Note: the PDK is modified. The flow below ran on IHP SG13G2 with a modified .lib file, in which the cells' delays, pin capacitances and power were randomly rescaled. The results are therefore not those of the original IHP SG13G2. The other PDK files (.lef, .gds, wire RC) are unchanged.

--- config.mk ---
export PLATFORM = ihp-sg13g2
export DESIGN_NAME = range_tracker
export DESIGN_NICKNAME = d
export VERILOG_FILES = /design/src/rtl/range_tracker.sv
export SDC_FILE = /design/constraint.sdc
export NUM_CORES = 1
export LEC_CHECK = 0
export ABC_CLOCK_PERIOD_IN_PS = 3300
export BUFFER_PORTS_ARGS = -buffer_cell sg13g2_buf_4
export CORE_MARGIN = 24
export CORE_UTILIZATION = 60
export DETAILED_ROUTE_END_ITERATION = 8
export LIB_FILES = /design/modified/sg13g2_stdcell_typ_1p20V_25C.lib
export PLACE_DENSITY = 0.92
export SLEW_MARGIN = 15
export SYNTH_ARGS = -nofsm -noshare
export SYNTH_HDL_FRONTEND = slang
export SYNTH_SLANG_ARGS = --single-unit
--- constraint.sdc ---
create_clock -name clock -period 3.3 [get_ports clock]
set_input_delay 0.165 -clock clock [delete_from_list [all_inputs] [get_ports clock]]
set_output_delay 0.165 -clock clock [all_outputs]
set_load 0.01 [all_outputs]
--- src/rtl/range_tracker.sv ---
// range_tracker: min/max/range of the samples between go and finish, with a sticky error code.
// Optional saturating sample counter enabled by defining RANGE_TRACKER_COUNT_EN.
module range_tracker #(
   parameter int unsigned WIDTH     = 10,
   parameter int unsigned CNT_WIDTH = 8,
   parameter int unsigned SIGNED    = 0
) (
   input  logic                 clock,
   input  logic                 reset,
   input  logic [WIDTH-1:0]     data_in,
   input  logic                 valid,
   input  logic                 go,
   input  logic                 finish,
   output logic [WIDTH-1:0]     range,
   output logic [WIDTH-1:0]     min_val,
   output logic [WIDTH-1:0]     max_val,
   output logic [CNT_WIDTH-1:0] count,
   output logic                 done,
   output logic                 busy,
   output logic [1:0]           error
);

   typedef enum logic {IDLE = 1'b0, RUN = 1'b1} state_t;

   localparam logic [1:0] ERR_NONE     = 2'b00;
   localparam logic [1:0] ERR_FIN_IDLE = 2'b01;
   localparam logic [1:0] ERR_GO_RUN   = 2'b10;
   localparam logic [1:0] ERR_GO_FIN   = 2'b11;

   state_t           r_state;
   state_t           w_state_nxt;
   logic             w_load;
   logic             w_step;
   logic             w_commit;
   logic [1:0]       w_error_nxt;
   logic             w_lt;
   logic             w_gt;
   logic [WIDTH-1:0] w_acc_min;
   logic [WIDTH-1:0] w_acc_max;
   logic [WIDTH-1:0] r_run_min;
   logic [WIDTH-1:0] r_run_max;
   logic [WIDTH-1:0] r_range;
   logic [WIDTH-1:0] r_min;
   logic [WIDTH-1:0] r_max;
   logic             r_done;
   logic             r_busy;
   logic [1:0]       r_error;

   // Running extremes with this cycle's sample folded in (when valid)
   always_comb begin
      if (SIGNED != 0) begin
         w_lt = $signed(data_in) < $signed(r_run_min);
         w_gt = $signed(data_in) > $signed(r_run_max);
      end else begin
         w_lt = data_in < r_run_min;
         w_gt = data_in > r_run_max;
      end
      w_acc_min = (valid && w_lt) ? data_in : r_run_min;
      w_acc_max = (valid && w_gt) ? data_in : r_run_max;
   end

   always_ff @(posedge clock or posedge reset) begin
      if (reset) r_state <= IDLE;
      else       r_state <= w_state_nxt;
   end

   // go+finish together aborts from either state and discards the session
   always_comb begin
      w_state_nxt = r_state;
      w_load      = 1'b0;
      w_step      = 1'b0;
      w_commit    = 1'b0;
      w_error_nxt = r_error;
      if (go && finish) begin
         w_state_nxt = IDLE;
         w_error_nxt = ERR_GO_FIN;
      end else begin
         case (r_state)
            IDLE: begin
               if (go) begin
                  w_load      = 1'b1;
                  w_error_nxt = ERR_NONE;
                  w_state_nxt = RUN;
               end else if (finish) begin
                  w_error_nxt = ERR_FIN_IDLE;
               end
            end
            RUN: begin
               if (go) begin
                  w_load      = 1'b1;
                  w_error_nxt = ERR_GO_RUN;
               end else if (finish) begin
                  w_commit    = 1'b1;
                  w_state_nxt = IDLE;
               end else begin
                  w_step = valid;
               end
            end
            default: w_state_nxt = IDLE;
         endcase
      end
   end

   always_ff @(posedge clock or posedge reset) begin
      if (reset) begin
         r_run_min <= '0;
         r_run_max <= '0;
         r_range   <= '0;
         r_min     <= '0;
         r_max     <= '0;
         r_done    <= 1'b0;
         r_busy    <= 1'b0;
         r_error   <= ERR_NONE;
      end else begin
         if (w_load) begin
            r_run_min <= data_in;
            r_run_max <= data_in;
         end else if (w_step) begin
            r_run_min <= w_acc_min;
            r_run_max <= w_acc_max;
         end
         if (w_commit) begin
            r_min   <= w_acc_min;
            r_max   <= w_acc_max;
            r_range <= w_acc_max - w_acc_min;
         end
         r_done  <= w_commit;
         r_busy  <= (w_state_nxt == RUN);
         r_error <= w_error_nxt;
      end
   end

`ifdef RANGE_TRACKER_COUNT_EN
   logic [CNT_WIDTH-1:0] r_run_cnt;
   logic [CNT_WIDTH-1:0] r_count;
   logic [CNT_WIDTH-1:0] w_acc_cnt;

   // Saturate rather than wrap
   assign w_acc_cnt = (valid && (r_run_cnt != {CNT_WIDTH{1'b1}})) ?
                      r_run_cnt + CNT_WIDTH'(1) : r_run_cnt;

   always_ff @(posedge clock or posedge reset) begin
      if (reset) begin
         r_run_cnt <= '0;
         r_count   <= '0;
      end else begin
         if (w_load)      r_run_cnt <= CNT_WIDTH'(1);
         else if (w_step) r_run_cnt <= w_acc_cnt;
         if (w_commit)    r_count   <= w_acc_cnt;
      end
   end

   assign count = r_count;
`else
   assign count = '0;
`endif

   assign range   = r_range;
   assign min_val = r_min;
   assign max_val = r_max;
   assign done    = r_done;
   assign busy    = r_busy;
   assign error   = r_error;

endmodule

--- ihp-sg13g2_excerpts/config.mk ---
# Some lines of ihp-sg13g2/config.mk
# The design's config.mk overrides what is set with ?=.
export DONT_USE_CELLS += \
sg13g2_lgcp_1 \
sg13g2_sighold \
sg13g2_slgcp_1 \
sg13g2_dfrbp_2
export CORE_MARGIN ?= 17.5
export PLACE_DENSITY ?= 0.65
export MIN_ROUTING_LAYER    ?= Metal2
export MAX_ROUTING_LAYER    ?= Metal5
--- ihp-sg13g2_excerpts/tech.lef ---
# Some lines of ihp-sg13g2/lef/sg13g2_tech.lef
LAYER Metal1
  TYPE ROUTING ;
  DIRECTION HORIZONTAL ;
  PITCH 0.42 ;
  WIDTH 0.16 ;
END Metal1
LAYER Metal2
  TYPE ROUTING ;
  DIRECTION VERTICAL ;
  PITCH 0.48 ;
  WIDTH 0.20 ;
END Metal2
LAYER Metal3
  TYPE ROUTING ;
  DIRECTION HORIZONTAL ;
  PITCH 0.42 ;
  WIDTH 0.20 ;
END Metal3
LAYER Metal4
  TYPE ROUTING ;
  DIRECTION VERTICAL ;
  PITCH 0.48 ;
  WIDTH 0.20 ;
END Metal4
LAYER Metal5
  TYPE ROUTING ;
  DIRECTION HORIZONTAL ;
  PITCH 0.42 ;
  WIDTH 0.20 ;
END Metal5
# Some lines of ihp-sg13g2/lef/sg13g2_stdcell.lef
SITE CoreSite
  CLASS CORE ;
  SIZE 0.48 BY 3.78 ;
END CoreSite
--- ihp-sg13g2_excerpts/setRC.tcl ---
# Some lines of ihp-sg13g2/setRC.tcl
# kohm/um and pF/um, for estimates until the routed wires are extracted.
set_layer_rc -layer Metal2 -resistance 2.53519E-03 -capacitance 1.69121E-04
set_layer_rc -layer Metal3 -resistance 1.54329E-03 -capacitance 1.82832E-04
set_layer_rc -layer Metal4 -resistance 6.31424E-04 -capacitance 1.66454E-04
set_layer_rc -layer Metal5 -resistance 6.84051E-04 -capacitance 8.57431E-05
set_wire_rc -signal -resistance 2.07259E-03 -capacitance 1.73072E-04
set_wire_rc -clock -resistance 2.48603E-03 -capacitance 1.44812E-04
--- ihp-sg13g2_excerpts/modified/cells.lib ---
/* modified .lib: these are not the original PDK's values */
/* An excerpt, not the whole library; the values are the modified ones that the flow read. Cells:
   for some kinds of gate, the type with the most total area after synthesis (run 1). It also covers
   part of the worst setup path after layout (run 1). Delay tables are given for some arcs of that
   path, cut to the rows and columns near its slews and loads. Where several tables fit an arc's
   edges, the slowest sets its delay; tables that set no delay on this path are left out. The other
   tables are samples, cut to their first index points. Everything else is left out. */
/* /design/modified/sg13g2_stdcell_typ_1p20V_25C.lib (modified) */
library (sg13g2_stdcell_typ_1p20V_25C) {
  delay_model : table_lookup;
  capacitive_load_unit (1,pf);
  leakage_power_unit : "1pW";
  time_unit : "1ns";
  voltage_unit : "1V";
  input_threshold_pct_fall : 50;
  input_threshold_pct_rise : 50;
  nom_voltage : 1.2;
  output_threshold_pct_fall : 50;
  output_threshold_pct_rise : 50;
  slew_lower_threshold_pct_fall : 20;
  slew_lower_threshold_pct_rise : 20;
  slew_upper_threshold_pct_fall : 80;
  slew_upper_threshold_pct_rise : 80;
  power_lut_template (POWER_7x7ds1) {
    variable_1 : input_transition_time;
    variable_2 : total_output_net_capacitance;
  }
  lu_table_template (TIMING_DELAY_7x7ds1) {
    variable_1 : input_net_transition;
    variable_2 : total_output_net_capacitance;
  }
  power_lut_template (passive_POWER_7x1ds1) {
    variable_1 : input_transition_time;
  }
  cell (sg13g2_a21oi_1) {
    area : 9.072;
    cell_leakage_power : 96.1607;
    pin (Y) {
      direction : "output";
      function : "!((A1*A2)+B1)";
    }
    pin (A1) {
      direction : "input";
      capacitance : 0.00319476;
      rise_capacitance : 0.00316508;
      fall_capacitance : 0.00322444;
    }
    pin (A2) {
      direction : "input";
      capacitance : 0.00323246;
      rise_capacitance : 0.00328157;
      fall_capacitance : 0.00318335;
    }
    pin (B1) {
      direction : "input";
      capacitance : 0.00305099;
      rise_capacitance : 0.00312573;
      fall_capacitance : 0.00297626;
    }
  }
  cell (sg13g2_a221oi_1) {
    area : 14.5152;
    pin (Y) {
      direction : "output";
      function : "!((A1*A2)+(B1*B2)+C1)";
      timing () {
        related_pin : "A2";
        timing_sense : negative_unate;
        timing_type : combinational;
        when : "(A1 * !B1 * !B2 * !C1)";
        cell_fall (TIMING_DELAY_7x7ds1) {
          index_1 ("0.0186, 0.0966, 0.174");
          index_2 ("0.001, 0.0234");
          values ( \
            "0.0397459, 0.111827", \
            "0.0636432, 0.138716", \
            "0.0806933, 0.162774" \
          );
        }
      }
    }
    pin (A1) {
      direction : "input";
      capacitance : 0.00314454;
      rise_capacitance : 0.00311773;
      fall_capacitance : 0.00317136;
    }
    pin (A2) {
      direction : "input";
      capacitance : 0.00318262;
      rise_capacitance : 0.00323381;
      fall_capacitance : 0.00313144;
    }
    pin (B1) {
      direction : "input";
      capacitance : 0.0031;
      rise_capacitance : 0.00309118;
      fall_capacitance : 0.00310882;
    }
    pin (B2) {
      direction : "input";
      capacitance : 0.00320183;
      rise_capacitance : 0.00327036;
      fall_capacitance : 0.0031333;
    }
    pin (C1) {
      direction : "input";
      capacitance : 0.00302725;
      rise_capacitance : 0.00310937;
      fall_capacitance : 0.00294514;
    }
  }
  cell (sg13g2_and2_1) {
    area : 9.072;
    cell_leakage_power : 183.021;
    pin (X) {
      direction : "output";
      function : "(A*B)";
    }
    pin (A) {
      direction : "input";
      capacitance : 0.00333075;
      rise_capacitance : 0.00333312;
      fall_capacitance : 0.00332837;
    }
    pin (B) {
      direction : "input";
      capacitance : 0.00332232;
      rise_capacitance : 0.00339224;
      fall_capacitance : 0.00325239;
    }
  }
  cell (sg13g2_and2_2) {
    area : 10.8864;
    pin (X) {
      direction : "output";
      function : "(A*B)";
      timing () {
        related_pin : "A";
        timing_sense : positive_unate;
        timing_type : combinational;
        cell_rise (TIMING_DELAY_7x7ds1) {
          index_1 ("0.174, 0.3294");
          index_2 ("0.001, 0.0468");
          values ( \
            "0.15458, 0.240792", \
            "0.19522, 0.28554" \
          );
        }
      }
    }
    pin (A) {
      direction : "input";
      capacitance : 0.00332562;
      rise_capacitance : 0.00333086;
      fall_capacitance : 0.00332037;
    }
    pin (B) {
      direction : "input";
      capacitance : 0.00334472;
      rise_capacitance : 0.00342095;
      fall_capacitance : 0.00326849;
    }
  }
  cell (sg13g2_buf_1) {
    area : 7.2576;
    pin (X) {
      direction : "output";
      function : "A";
      timing () {
        related_pin : "A";
        timing_sense : positive_unate;
        timing_type : combinational;
        cell_rise (TIMING_DELAY_7x7ds1) {
          index_1 ("0.0186, 0.0966");
          index_2 ("0.0234, 0.039, 0.0648");
          values ( \
            "0.092252, 0.127113, 0.184655", \
            "0.119382, 0.1543, 0.211752" \
          );
        }
      }
    }
    pin (A) {
      direction : "input";
      capacitance : 0.00337245;
      rise_capacitance : 0.00341617;
      fall_capacitance : 0.00332873;
    }
  }
  cell (sg13g2_buf_8) {
    area : 23.5872;
    cell_leakage_power : 942.058;
    pin (X) {
      direction : "output";
      function : "A";
    }
    pin (A) {
      direction : "input";
      capacitance : 0.012763;
      rise_capacitance : 0.0129762;
      fall_capacitance : 0.0125499;
    }
  }
  cell (sg13g2_dfrbpq_1) {
    area : 48.9888;
    cell_leakage_power : 331.835;
    pin (Q) {
      direction : "output";
      function : "IQ";
      timing () {
        related_pin : "CLK";
        timing_sense : non_unate;
        timing_type : rising_edge;
        cell_rise (TIMING_DELAY_7x7ds1) {
          index_1 ("0.0186, 0.0966");
          index_2 ("0.0234, 0.039, 0.0648, 0.108");
          values ( \
            "0.237065, 0.283413, 0.360314, 0.488224", \
            "0.277881, 0.324353, 0.400871, 0.528866" \
          );
        }
      }
    }
    pin (CLK) {
      direction : "input";
      capacitance : 0.00282507;
      rise_capacitance : 0.00302874;
      fall_capacitance : 0.00258746;
      internal_power () {
        rise_power (passive_POWER_7x1ds1) {
          index_1 ("0.0186, 0.0966");
          values ( \
            "0.00950025, 0.00916803" \
          );
        }
      }
    }
    pin (D) {
      direction : "input";
      capacitance : 0.00144801;
      rise_capacitance : 0.00143772;
      fall_capacitance : 0.00145831;
    }
    pin (RESET_B) {
      direction : "input";
      capacitance : 0.00518839;
      rise_capacitance : 0.00519852;
      fall_capacitance : 0.00517995;
    }
    ff (IQ,IQN) {
      clear : "RESET_B'";
      clocked_on : "CLK";
      next_state : "D";
    }
  }
  cell (sg13g2_inv_1) {
    area : 5.4432;
    cell_leakage_power : 49.1425;
    pin (Y) {
      direction : "output";
      function : "!(A)";
      timing () {
        related_pin : "A";
        timing_sense : negative_unate;
        timing_type : combinational;
        cell_rise (TIMING_DELAY_7x7ds1) {
          index_1 ("0.0186, 0.0966, 0.174");
          index_2 ("0.001, 0.0234, 0.039");
          values ( \
            "0.0185082, 0.0764072, 0.115323", \
            "0.0358501, 0.114641, 0.155108", \
            "0.0445134, 0.144927, 0.190113" \
          );
        }
      }
    }
    pin (A) {
      direction : "input";
      capacitance : 0.00326889;
      rise_capacitance : 0.00332789;
      fall_capacitance : 0.00320991;
    }
  }
  cell (sg13g2_mux2_1) {
    area : 18.144;
    cell_leakage_power : 172.437;
    pin (X) {
      direction : "output";
      function : "(!S*A0)+(S*A1)";
      timing () {
        related_pin : "A0";
        timing_sense : positive_unate;
        timing_type : combinational;
        cell_rise (TIMING_DELAY_7x7ds1) {
          index_1 ("0.0186, 0.0966");
          index_2 ("0.001, 0.0234, 0.039");
          values ( \
            "0.0754296, 0.142855, 0.185236", \
            "0.109336, 0.177079, 0.219553" \
          );
        }
      }
      internal_power () {
        related_pin : "S";
        rise_power (POWER_7x7ds1) {
          index_1 ("0.0186, 0.0966");
          index_2 ("0.001, 0.0234");
          values ( \
            "0.0133429, 0.0139023", \
            "0.0132086, 0.0137397" \
          );
        }
      }
    }
    pin (A0) {
      direction : "input";
      capacitance : 0.00364252;
      rise_capacitance : 0.00369814;
      fall_capacitance : 0.00358688;
    }
    pin (A1) {
      direction : "input";
      capacitance : 0.00377884;
      rise_capacitance : 0.00383424;
      fall_capacitance : 0.00372344;
    }
    pin (S) {
      direction : "input";
      capacitance : 0.00661591;
      rise_capacitance : 0.00667653;
      fall_capacitance : 0.00655528;
    }
  }
  cell (sg13g2_nand2_1) {
    area : 7.2576;
    cell_leakage_power : 95.8698;
    pin (Y) {
      direction : "output";
      function : "!(A*B)";
    }
    pin (A) {
      direction : "input";
      capacitance : 0.00380943;
      rise_capacitance : 0.00386448;
      fall_capacitance : 0.00375437;
    }
    pin (B) {
      direction : "input";
      capacitance : 0.00393112;
      rise_capacitance : 0.00408676;
      fall_capacitance : 0.00377546;
    }
  }
  cell (sg13g2_nand2_2) {
    area : 10.8864;
    pin (Y) {
      direction : "output";
      function : "!(A*B)";
      timing () {
        related_pin : "A";
        timing_sense : negative_unate;
        timing_type : combinational;
        cell_fall (TIMING_DELAY_7x7ds1) {
          index_1 ("0.0966, 0.174, 0.3294, 0.6408");
          index_2 ("0.001, 0.0468");
          values ( \
            "0.0574238, 0.200464", \
            "0.0713421, 0.242895", \
            "0.0900759, 0.309652", \
            "0.117222, 0.409143" \
          );
        }
      }
    }
    pin (A) {
      direction : "input";
      capacitance : 0.00738094;
      rise_capacitance : 0.00750317;
      fall_capacitance : 0.00725872;
    }
    pin (B) {
      direction : "input";
      capacitance : 0.00754133;
      rise_capacitance : 0.00785705;
      fall_capacitance : 0.00722561;
    }
  }
  cell (sg13g2_nor2_1) {
    area : 7.2576;
    cell_leakage_power : 90.3866;
    pin (Y) {
      direction : "output";
      function : "!(A+B)";
    }
    pin (A) {
      direction : "input";
      capacitance : 0.00346638;
      rise_capacitance : 0.00343389;
      fall_capacitance : 0.00349887;
    }
    pin (B) {
      direction : "input";
      capacitance : 0.00332773;
      rise_capacitance : 0.00341176;
      fall_capacitance : 0.00324369;
    }
  }
  cell (sg13g2_nor3_2) {
    area : 16.3296;
    pin (Y) {
      direction : "output";
      function : "!(A+B+C)";
      timing () {
        related_pin : "A";
        timing_sense : negative_unate;
        timing_type : combinational;
        cell_rise (TIMING_DELAY_7x7ds1) {
          index_1 ("0.0186, 0.0966");
          index_2 ("0.001, 0.0468, 0.078");
          values ( \
            "0.0593473, 0.233336, 0.350055", \
            "0.0806568, 0.25659, 0.373731" \
          );
        }
      }
    }
    pin (A) {
      direction : "input";
      capacitance : 0.00656605;
      rise_capacitance : 0.00649106;
      fall_capacitance : 0.00664104;
    }
    pin (B) {
      direction : "input";
      capacitance : 0.00655705;
      rise_capacitance : 0.00655517;
      fall_capacitance : 0.00655892;
    }
    pin (C) {
      direction : "input";
      capacitance : 0.00635191;
      rise_capacitance : 0.00654719;
      fall_capacitance : 0.00615662;
    }
  }
  cell (sg13g2_o21ai_1) {
    area : 9.072;
    cell_leakage_power : 124.107;
    pin (Y) {
      direction : "output";
      function : "!((A1+A2)*B1)";
      timing () {
        related_pin : "A2";
        timing_sense : negative_unate;
        timing_type : combinational;
        cell_rise (TIMING_DELAY_7x7ds1) {
          index_1 ("0.0186, 0.0966, 0.174");
          index_2 ("0.001, 0.0234");
          values ( \
            "0.0666715, 0.246655", \
            "0.100203, 0.287271", \
            "0.123738, 0.326946" \
          );
        }
      }
      internal_power () {
        related_pin : "B1";
        rise_power (POWER_7x7ds1) {
          index_1 ("0.0186, 0.0966");
          index_2 ("0.001, 0.0234");
          values ( \
            "0.00207137, 0.00269951", \
            "0.00188378, 0.00241082" \
          );
        }
      }
    }
    pin (A1) {
      direction : "input";
      capacitance : 0.00387728;
      rise_capacitance : 0.00398381;
      fall_capacitance : 0.00377076;
    }
    pin (A2) {
      direction : "input";
      capacitance : 0.00384169;
      rise_capacitance : 0.00405667;
      fall_capacitance : 0.00362671;
    }
    pin (B1) {
      direction : "input";
      capacitance : 0.00369107;
      rise_capacitance : 0.00379456;
      fall_capacitance : 0.00358759;
    }
  }
  cell (sg13g2_or2_1) {
    area : 9.072;
    cell_leakage_power : 120.64;
    pin (X) {
      direction : "output";
      function : "(A+B)";
      timing () {
        related_pin : "A";
        timing_sense : positive_unate;
        timing_type : combinational;
        cell_rise (TIMING_DELAY_7x7ds1) {
          index_1 ("0.0186, 0.0966");
          index_2 ("0.001, 0.0234, 0.039");
          values ( \
            "0.042275, 0.0917557, 0.124331", \
            "0.0701478, 0.120021, 0.152636" \
          );
        }
      }
    }
    pin (A) {
      direction : "input";
      capacitance : 0.00274031;
      rise_capacitance : 0.00272982;
      fall_capacitance : 0.00275079;
    }
    pin (B) {
      direction : "input";
      capacitance : 0.0025498;
      rise_capacitance : 0.00260735;
      fall_capacitance : 0.00249225;
    }
  }
  cell (sg13g2_tielo) {
    area : 7.2576;
    cell_leakage_power : 47.4354;
    pin (L_LO) {
      direction : "output";
      function : "0";
    }
  }
  cell (sg13g2_xor2_1) {
    area : 14.5152;
    cell_leakage_power : 168.183;
    pin (X) {
      direction : "output";
      function : "(A^B)";
      timing () {
        related_pin : "A";
        timing_sense : non_unate;
        timing_type : combinational;
        cell_fall (TIMING_DELAY_7x7ds1) {
          index_1 ("0.174, 0.3294");
          index_2 ("0.001, 0.0234, 0.039");
          values ( \
            "0.0904816, 0.204496, 0.270299", \
            "0.116423, 0.256764, 0.330184" \
          );
        }
      }
    }
    pin (A) {
      direction : "input";
      capacitance : 0.00735395;
      rise_capacitance : 0.00744147;
      fall_capacitance : 0.00726641;
    }
    pin (B) {
      direction : "input";
      capacitance : 0.00657358;
      rise_capacitance : 0.00667747;
      fall_capacitance : 0.0064697;
    }
  }
}
The following results are with the modified .lib, not the original.
Word level (Yosys, flattened, before mapping)
Index checks and enable logic that the tools add are counted.

cells by class
  add/subtract/negate cells = 1
  magnitude comparators = 2
  eq/ne operators = 2
  muxes and demuxes = 25
  bitwise logic cells = 1
  reductions and logical operators = 5

operators by type and width
  cell                count
  $mux 10             6
  $mux 1              13
  $gt 10x10->1        1
  $lt 10x10->1        1
  $sub 10x10->10      1
  $mux 2              4
  $ne 4x4->1 const B  1
  $pmux 2 s2          1
  $logic_and 1x1->1   3
  $ne 3x2->1 const B  1
  $pmux 1 s2          1
  $reduce_and 2->1    1
  $reduce_bool 2->1   1
  $not 1->1           1

word-level totals
  register bits = 54
  bits of input ports = 15
  output and inout port bits = 42
  logic and storage cells = 44

Longest topological paths before layout
Gate-level depths: netlist (run 1).

  depth in word-level cells = 6
  mapped depth = 18

Worst setup path after synthesis (run 1)
No wires, ideal clock.

  path kind = register to register
  start = register r_run_max[2]
  end = register r_range[9] (netlist: range[9])
  library setup time = 0.139 ns
  arrival = 2.061 ns
  path slack = 1.100 ns
  cell stages (with the launch flop) = 17
  path buffers = 2
  period minus slack after synthesis = 2.200 ns
  path through = dfrbpq_1 -> xnor2_1 -> and4_1 -> a221oi_1 -> o21ai_1 -> and2_2 -> buf_8 -> mux2_2 -> nand2b_2 -> and2_1 -> a221oi_1 -> buf_4 -> o21ai_1 -> nand2_2 -> o21ai_1 -> a21o_1 -> a221oi_1

on the way
  word-level cells in the longest chain between the ends = 4

ends and longest elaborated chain
  item                      line  source
  start: declaration        41    logic [WIDTH-1:0] r_run_max;
  start signal: assignment  117   r_run_max <= data_in;
  start signal: assignment  120   r_run_max <= w_acc_max;
  $gt 10x10->1              56    w_gt = data_in > r_run_max;
  $logic_and 1x1->1         59    w_acc_max = (valid && w_gt) ? data_in : r_run_max;
  $mux 10 (*)               59
  $sub 10x10->10 (*)        125   r_range <= w_acc_max - w_acc_min;
  end signal: assignment    125
  end: declaration          42    logic [WIDTH-1:0] r_range;

Every way passes the cells marked *; elsewhere a longest branch is shown, timed or not.
A chain may end at the register's enable or synchronous reset.

Worst setup path after layout (run 1)
  start = register r_run_max[9]
  end = register r_range[9] (netlist: range[9])

The elaborated chain is that of the path after synthesis.

The excerpt's cells in the synthesized netlist (run 1)
cells by type
  cell                           count  area of all instances (µm²)
  dfrbpq_1                       54     2645.4
  mux2_1                         27     489.9
  o21ai_1                        42     381.0
  nand2_1                        43     312.1
  a21oi_1                        30     272.2
  xor2_1                         14     203.2
  a221oi_1                       13     188.7
  nor2_1                         21     152.4
  buf_8                          6      141.5
  buf_1                          18     130.6
  inv_1                          21     114.3
  and2_1                         7      63.5
  nor3_2                         2      32.7
  and2_2                         2      21.8
  nand2_2                        2      21.8
  or2_1                          2      18.1
  tielo                          1      7.3
  types not in the excerpt (24)  108    1269.6
  all cells                      413    6466.0

Worst setup path after layout (run 1), arc by arc
With extracted wires. A load is pins plus wire; the timer also models wire resistance, so a delay can differ from the table's value at that load.

start of the path
  path kind = register to register
  launch clock arrival = 0.1989 ns

arcs
  cell      arc       edge in and out  wire delay to the input (ns)  slew at the input (ns)  load capacitance (pF)  cell delay (ns)
  dfrbpq_1  CLK to Q  rise to rise     0.0000                        0.0389                  0.0407                 0.2986
  xor2_1    A to X    rise to fall     0.0008                        0.1818                  0.0081                 0.1282
  nor3_2    A to Y    fall to rise     0.0001                        0.0798                  0.0172                 0.1382
  nand3_1   A to Y    rise to fall     0.0002                        0.1222                  0.0073                 0.1390
  o21ai_1   A2 to Y   fall to rise     0.0001                        0.1125                  0.0165                 0.2369
  and2_2    A to X    rise to rise     0.0002                        0.2245                  0.0203                 0.2046
  buf_1     A to X    rise to rise     0.0001                        0.0674                  0.0503                 0.1687
  a221oi_1  A2 to Y   rise to fall     0.0004                        0.1676                  0.0092                 0.1090
  nor4_2    C to Y    fall to rise     0.0001                        0.0912                  0.0117                 0.1516
  a21o_2    A1 to X   rise to rise     0.0001                        0.1353                  0.0175                 0.1194
  a221oi_1  B2 to Y   rise to fall     0.0001                        0.0385                  0.0271                 0.1219
  o21ai_1   A2 to Y   fall to rise     0.0004                        0.1390                  0.0171                 0.2536
  nand2_2   A to Y    rise to fall     0.0002                        0.2342                  0.0220                 0.1657
  o21ai_1   A2 to Y   fall to rise     0.0002                        0.1299                  0.0056                 0.1502
  a21o_1    A1 to X   rise to rise     0.0000                        0.1181                  0.0050                 0.0981
  a221oi_1  A2 to Y   rise to fall     0.0001                        0.0266                  0.0018                 0.0446

at the end point
  arrival = 2.7303 ns
  required time = 3.3722 ns
  path slack = 0.6419 ns

The following results are with the modified .lib, not the original.
==> results of run 1 <==
==> per-layer routing <==
layer	wire (µm)	up-vias	part of all wire, %
Metal4	960	2	7.4
Metal2	6070	1463	47
Metal5	5	-	0.039
Metal3	5850	201	45
Metal1	-	1597	-
==> logic make-up after synthesis <==
group                     Yosys count  share of synthesized area [%]
AOI/OAI and AO/OA                 108                           17.2
xor gates and xnor gates           21                           4.71
buffers and inverters              56                           8.53
DFF                                54                           40.9
muxes                              31                           8.81
other                               1                          0.112
and+or+nand+nor                   142                           19.7
==> worst register-to-register path: stages (launching register included) <==
cell      delay (ns)
dfrbpq_1        0.30
xor2_1          0.13
nor3_2          0.14
nand3_1         0.14
o21ai_1         0.24
and2_2          0.20
buf_1           0.17
a221oi_1        0.11
nor4_2          0.15
a21o_2          0.12
a221oi_1        0.12
o21ai_1         0.25
nand2_2         0.17
o21ai_1         0.15
a21o_1          0.10
a221oi_1        0.04
==> path summary, 6_finish.rpt <==
kind | cells after the start | to | slack (ns)
worst min-delay path | 2 | busy$_DFF_PP0_ | 0.1
worst min register to register | 1 | range[0]$_DFFE_PP0P_ | 0.31
worst max-delay path | 15 | range[9]$_DFFE_PP0P_ | 0.64
worst max register to register | 15 | range[9]$_DFFE_PP0P_ | 0.64
max in group asynchronous | 6 | r_run_max[9]$_DFFE_PP0P_ | 2.34
min in group asynchronous | 2 | max_val[3]$_DFFE_PP0P_ | 0.25
==> synthesized netlist by cell type, drive strengths merged, types with 4 or more instances <==
cell,count
nand2b,21
nand4,5
a21o,10
and2,9
nor2,21
o21ai,42
dfrbpq,54
inv,24
a22oi,13
buf,32
nor3,5
nor4,4
nand2,45
a21oi,30
mux2,31
xor2,14
xnor2,7
nand3,7
a221oi,13
nor2b,16
==> sequential cells by signal, indices dropped and copies added, names as in the netlist <==
register,cells
range,10
min_val,10
error,2
max_val,10
r_run_max,10
busy,1
r_run_min,10
done,1
==> power by group <==
part           internal (mW)  total [mW]  switching [mW]
Sequential             0.952        1.06           0.104
Clock                  0.151       0.292           0.141
Combinational          0.474       0.838           0.364
Total                   1.58        2.19           0.609
==> cell type report <==
type	count	area share, %
tie cells	8	0.807
inverters	24	1.99
repair buffers	82	13.1
flip-flops and latches	54	36.8
clock inverters	2	0.151
multi-input cells	302	45.3
clock buffers	9	1.82
==> results.sh, run 1 <==
export IMPL_outcome="finished, final reports clean"
export IMPL_ctsRootBufferMaster="buf_4"
export IMPL_cts_setup_buffers=0
export IMPL_required_ns=3.37
export IMPL_gp_congestion=0.496
export IMPL_place_inst=470
export IMPL_synthCells=413
export IMPL_setup_tns_ns=0
export IMPL_ir_worst_vdd_v=0.00320
export IMPL_drt_iter0_markers=285
export IMPL_cp_start_kind="register"
export IMPL_portBuffers=48
export IMPL_fin_worst_skew_ns=0.00323
export IMPL_die_area_mm2=0.0230
export IMPL_grt_max_degree=9
export IMPL_place_ws_ns=0.636
export IMPL_metal3_usage_pct=11.9
export IMPL_grt_use_total_pct=7.63
export IMPL_critPathMaxFanout=8
export IMPL_syn_to_final_growth_pct=11.3
export IMPL_final_cell_count_no_fill=481
export IMPL_n_tap_cell=0
export IMPL_drv_fanout=0
export IMPL_num_io_pins=57
export IMPL_numCtsBuffers=9
export IMPL_fin_crit_ns=2.66
export IMPL_fmax_ghz=0.376
export IMPL_multi_input_area_mm2=0.00326
export IMPL_filler_cell_count=468
export IMPL_core_rowCount=26
export IMPL_drcViolationCount=0
export IMPL_setup_worst_path_end_class="register"
export IMPL_insertion_delay_ns=0.20
export IMPL_grt_pass1_vias=3180
export IMPL_antenna_left=0
export IMPL_yosysTopAreaCell="dfrbpq_1"
export IMPL_leakage_nw=207
export IMPL_clock_path_buffers=2
export IMPL_slowest_stage="dfrbpq_1"
export IMPL_layout_commonest_cell="buf_4"
export IMPL_hold_viol=0
export IMPL_criticalPathCategory="reg2reg"
export IMPL_max_cap_violations=0
export IMPL_r2r_start="r_run_max[9]$_DFFE_PP0P_"
export IMPL_cpLargestDelayFamily="compound AO/OA/AOI/OAI gates"
export IMPL_arrival_ns=2.73
export IMPL_grt_busiest_layer="Metal2"
export IMPL_clk_pin_slew_ns=0.04
export IMPL_vias_per_cell=6.78
export IMPL_cts_resized=0
export IMPL_tightest_slew_ns=0.392
export IMPL_finalSetupViolations=0
export IMPL_num_antenna_cells=0
export IMPL_setup_worst_path_start="r_run_max[9]$_DFFE_PP0P_"
export IMPL_core_area_mm2=0.0102
export IMPL_rsz0062_at_grt="false"
export IMPL_use_metal2_pct=19.1
export IMPL_clock_sinks=54
export IMPL_cts_tree="built"
export IMPL_ys_seq_area_share_pct=40.9
export IMPL_die_width_um=152
export IMPL_layout_drive_gt1_share_pct=16.0
export IMPL_post_route_util_pct=70.6
export IMPL_wl_per_cell_um=26.8
export IMPL_worstPathCellList="xor2_1 > nor3_2 > nand3_1 > o21ai_1 > and2_2 > buf_1 > a221oi_1 > nor4_2 > a21o_2 > a221oi_1 > o21ai_1 > nand2_2 > o21ai_1 > a21o_1 > a221oi_1"
export IMPL_h_tree_depth=3
export IMPL_synthesis_area_mm2=0.00647
export IMPL_vias=3263
export IMPL_synth_top_area_share_pct=40.9
export IMPL_regArea_mm2=0.00265
export IMPL_drt_pre_antenna_iters=4
export IMPL_synth_avg_cell_area_um2=15.7
export IMPL_nNetsFinal=496
export IMPL_hold_start="finish"
export IMPL_synthTopCellsByArea="dfrbpq_1 (41%), mux2_1 (7.6%), o21ai_1 (5.9%)"
export IMPL_cp_num_buf_inv=1
export IMPL_grt_use_metal4_pct=0.310
export IMPL_post_route_period_util_pct=80.5
export IMPL_stdcell_area_mm2=0.00719
export IMPL_p_per_area_mw_per_mm2=304
export IMPL_final_setup_worst_slack_ns=0.642
export IMPL_synth_ff_type="dfrbpq_1"
export IMPL_grt_first_pass_wirelength_um=20700
export IMPL_hold_class="in2reg"
export IMPL_ys_warnings_count=1
export IMPL_hpwl_um=10400
export IMPL_maxSlewViolCount=0
export IMPL_postCtsHoldBufs=0
export IMPL_placed_cell_area_mm2=0.00705
export IMPL_slew_headroom_pct=84.4
export IMPL_die_height_um=152
export IMPL_synth_cell_types=41
export IMPL_grt_ovfl_total=0
export IMPL_cpPeakStageDelay_ns=0.30
export IMPL_layout_common_cells="buf_4 (57), dfrbpq_1 (54), nand2_1 (43)"
export IMPL_wirelength_um=12900
export IMPL_total_power_mw=2.19
export IMPL_antenna_found_initial=0
export IMPL_start_util_pct=63.5
export IMPL_ys_seq_elements=54
export IMPL_hold_ws_ns=0.0955
No activity file was read; power rests on OpenSTA's default activity.
==> inputs of run 2 (changes only) <==
Settings changed: ABC_CLOCK_PERIOD_IN_PS 3300 to 2250, CORE_UTILIZATION 60 to 53, PLACE_DENSITY 0.92 to 0.87.
Clock period 3.3 ns to 2.25 ns, I/O delays scaled along.
The following results are with the modified .lib, not the original.
==> run 2 against run 1 <==
The flow now finishes with violations (setup timing). Register-to-register slack worse by 0.66 ns. Hold slack worse by 0.055 ns. First-iteration DRC count is 21% lower. Global-route usage is 0.81 points lower. Critical path depth is 2 higher. Sequential power is 43% higher. Sequential cell count stayed put. Clock power is 50% higher. Final area is 5.2% higher. Setup slack worse by 0.66 ns. Sequential share of layout area is 1.8 points lower. Clock skew is 0.0057 ns higher. Largest power group unchanged.
==> results.sh, run 2 (synthesis gave the netlist of run 1 again) <==
export IMPL_outcome="finished with violations"
export IMPL_violations="setup timing"
export IMPL_post_route_period_util_pct=101
export IMPL_drt_pre_antenna_iters=7
export IMPL_antenna_found_initial=0
export IMPL_n_tap_cell=0
export IMPL_stdcell_area_mm2=0.00757
export IMPL_required_ns=2.31
export IMPL_start_util_pct=55.3
export IMPL_clk_pin_slew_ns=0.04
export IMPL_die_height_um=158
export IMPL_fmax_ghz=0.441
export IMPL_syn_to_final_growth_pct=17.1
export IMPL_r2r_end="range[9]$_DFFE_PP0P_"
export IMPL_post_route_util_pct=64.8
export IMPL_maxSlewViolCount=0
export IMPL_max_cap_violations=0
export IMPL_placed_cell_area_mm2=0.00731
export IMPL_grt_pass1_vias=3272
export IMPL_core_area_mm2=0.0117
export IMPL_filler_cell_count=576
export IMPL_fin_worst_skew_ns=0.00892
export IMPL_drcViolationCount=0
export IMPL_vias=3330
export IMPL_cts_tree="built"
export IMPL_drv_fanout=0
export IMPL_vias_per_cell=6.31
export IMPL_fin_crit_ns=2.27
export IMPL_numCtsBuffers=9
export IMPL_arrival_ns=2.33
export IMPL_h_tree_depth=3
export IMPL_num_io_pins=57
export IMPL_setup_worst_path_end_class="register"
export IMPL_hold_class="in2reg"
export IMPL_portBuffers=48
export IMPL_grt_first_pass_wirelength_um=20500
export IMPL_critPathMaxFanout=5
export IMPL_p_per_area_mw_per_mm2=438
export IMPL_antenna_left=0
export IMPL_ctsRootBufferMaster="buf_4"
export IMPL_place_ws_ns=-0.156
export IMPL_grt_ovfl_total=0
export IMPL_insertion_delay_ns=0.20
export IMPL_postCtsHoldBufs=0
export IMPL_r2r_slack_ns=-0.02
export IMPL_clock_path_buffers=2
export IMPL_num_antenna_cells=0
export IMPL_die_area_mm2=0.0251
export IMPL_hpwl_um=10400
export IMPL_cp_start_kind="register"
export IMPL_r2r_start="r_run_max[3]$_DFFE_PP0P_"
export IMPL_nNetsFinal=543
export IMPL_layout_drive_gt1_share_pct=17.6
export IMPL_grt_max_degree=9
export IMPL_layout_common_cells="buf_1 (71), buf_4 (57), dfrbpq_1 (51)"
export IMPL_grt_use_total_pct=6.82
export IMPL_final_setup_worst_slack_ns=-0.0190
export IMPL_finalSetupViolations=2
export IMPL_clock_sinks=54
export IMPL_hold_viol=0
export IMPL_ir_worst_vdd_v=0.0113
export IMPL_slew_headroom_pct=87.7
export IMPL_die_width_um=158
export IMPL_leakage_nw=271
export IMPL_layout_commonest_cell="buf_1"
export IMPL_setup_tns_ns=-0.0259
export IMPL_criticalPathCategory="reg2reg"
export IMPL_drt_iter0_markers=224
export IMPL_cp_endpoint="range[9]$_DFFE_PP0P_"
export IMPL_rsz0062_at_grt="true"
export IMPL_wl_per_cell_um=24.7
export IMPL_tightest_slew_ns=0.308
export IMPL_wirelength_um=13000
export IMPL_core_rowCount=28
export IMPL_gp_congestion=0.501
export IMPL_setup_worst_path_start="r_run_max[3]$_DFFE_PP0P_"
export IMPL_rr_worst_depth=17
## run 2: cell types whose count changed in the layout (fill, tap and decap cells not counted), moves of 3 or more
cell,delta
buf_1,+37
buf_2,+10
dfrbpq_1,-3
dfrbpq_2,+3
## run 2: worst max-delay path, stage by stage, from the launching register on
cell and delay, ns:
dfrbpq_2 0.22, nand2b_2 0.12, and4_1 0.18, a221oi_1 0.07, o21ai_1 0.13, buf_2 0.10, and2_2 0.16, mux2_2 0.21
nand2b_2 0.13, and2_1 0.09, a221oi_1 0.12, buf_2 0.10, buf_1 0.06, a22oi_1 0.08, nand2_2 0.10, o21ai_1 0.09
a21o_1 0.09, a221oi_1 0.10
## run 2: metrics by stage
step	power, mW	std cells	hold slack, ns
6_report	3.32	528	0.0410
3_5_place_dp	2.85	505	0.247
5_1_grt	3.49	528	0.0294
3_3_place_gp	2.81	505	0.246
2_1_floorplan	2.29	420	0.162
4_1_cts	3.30	518	0.0313
## run 2: final cells by class
cell class                 count  area [µm²]  share of cell area, %
multi-input combinational    302        3270                   43.3
sequential                    54        2650                   35.0
timing repair buffer         129        1300                   17.2
inverter                      24         143                   1.89
clock buffer                   9         131                   1.73
tie                            8        58.1                  0.767
clock inverter                 2        10.9                  0.144
## run 2: what timing repair did
action	CTS	global route
setup endpoints to repair	3	4
resized for setup	1	8
setup buffers	2	10
pin swaps	2	9
## run 2: how the worst min path moves through the flow
stage                     startpoint        endpoint  slack, ns  cells after the start
after detailed placement      finish  busy$_DFF_PP0_       0.25                      2
after global placement        finish  busy$_DFF_PP0_       0.25                      2
after floorplan               finish  busy$_DFF_PP0_       0.16                      1
after global routing          finish  busy$_DFF_PP0_       0.03                      2
final                         finish  busy$_DFF_PP0_       0.04                      2
after CTS                     finish  busy$_DFF_PP0_       0.03                      2
## run 2: per-layer routing
| metal | routed length, µm | global-route usage (%) |
|---|---|---|
| Metal3 | 6050 | 11.4 |
| Metal4 | 594 | 0.123 |
| Metal5 | 0 | 0 |
| Metal2 | 6380 | 16.3 |
## run 2: report_power, final
part / internal [mW] / switching (mW)
Combinational: 0.778 / 0.580
Clock: 0.222 / 0.216
Sequential: 1.40 / 0.127
Total: 2.40 / 0.922
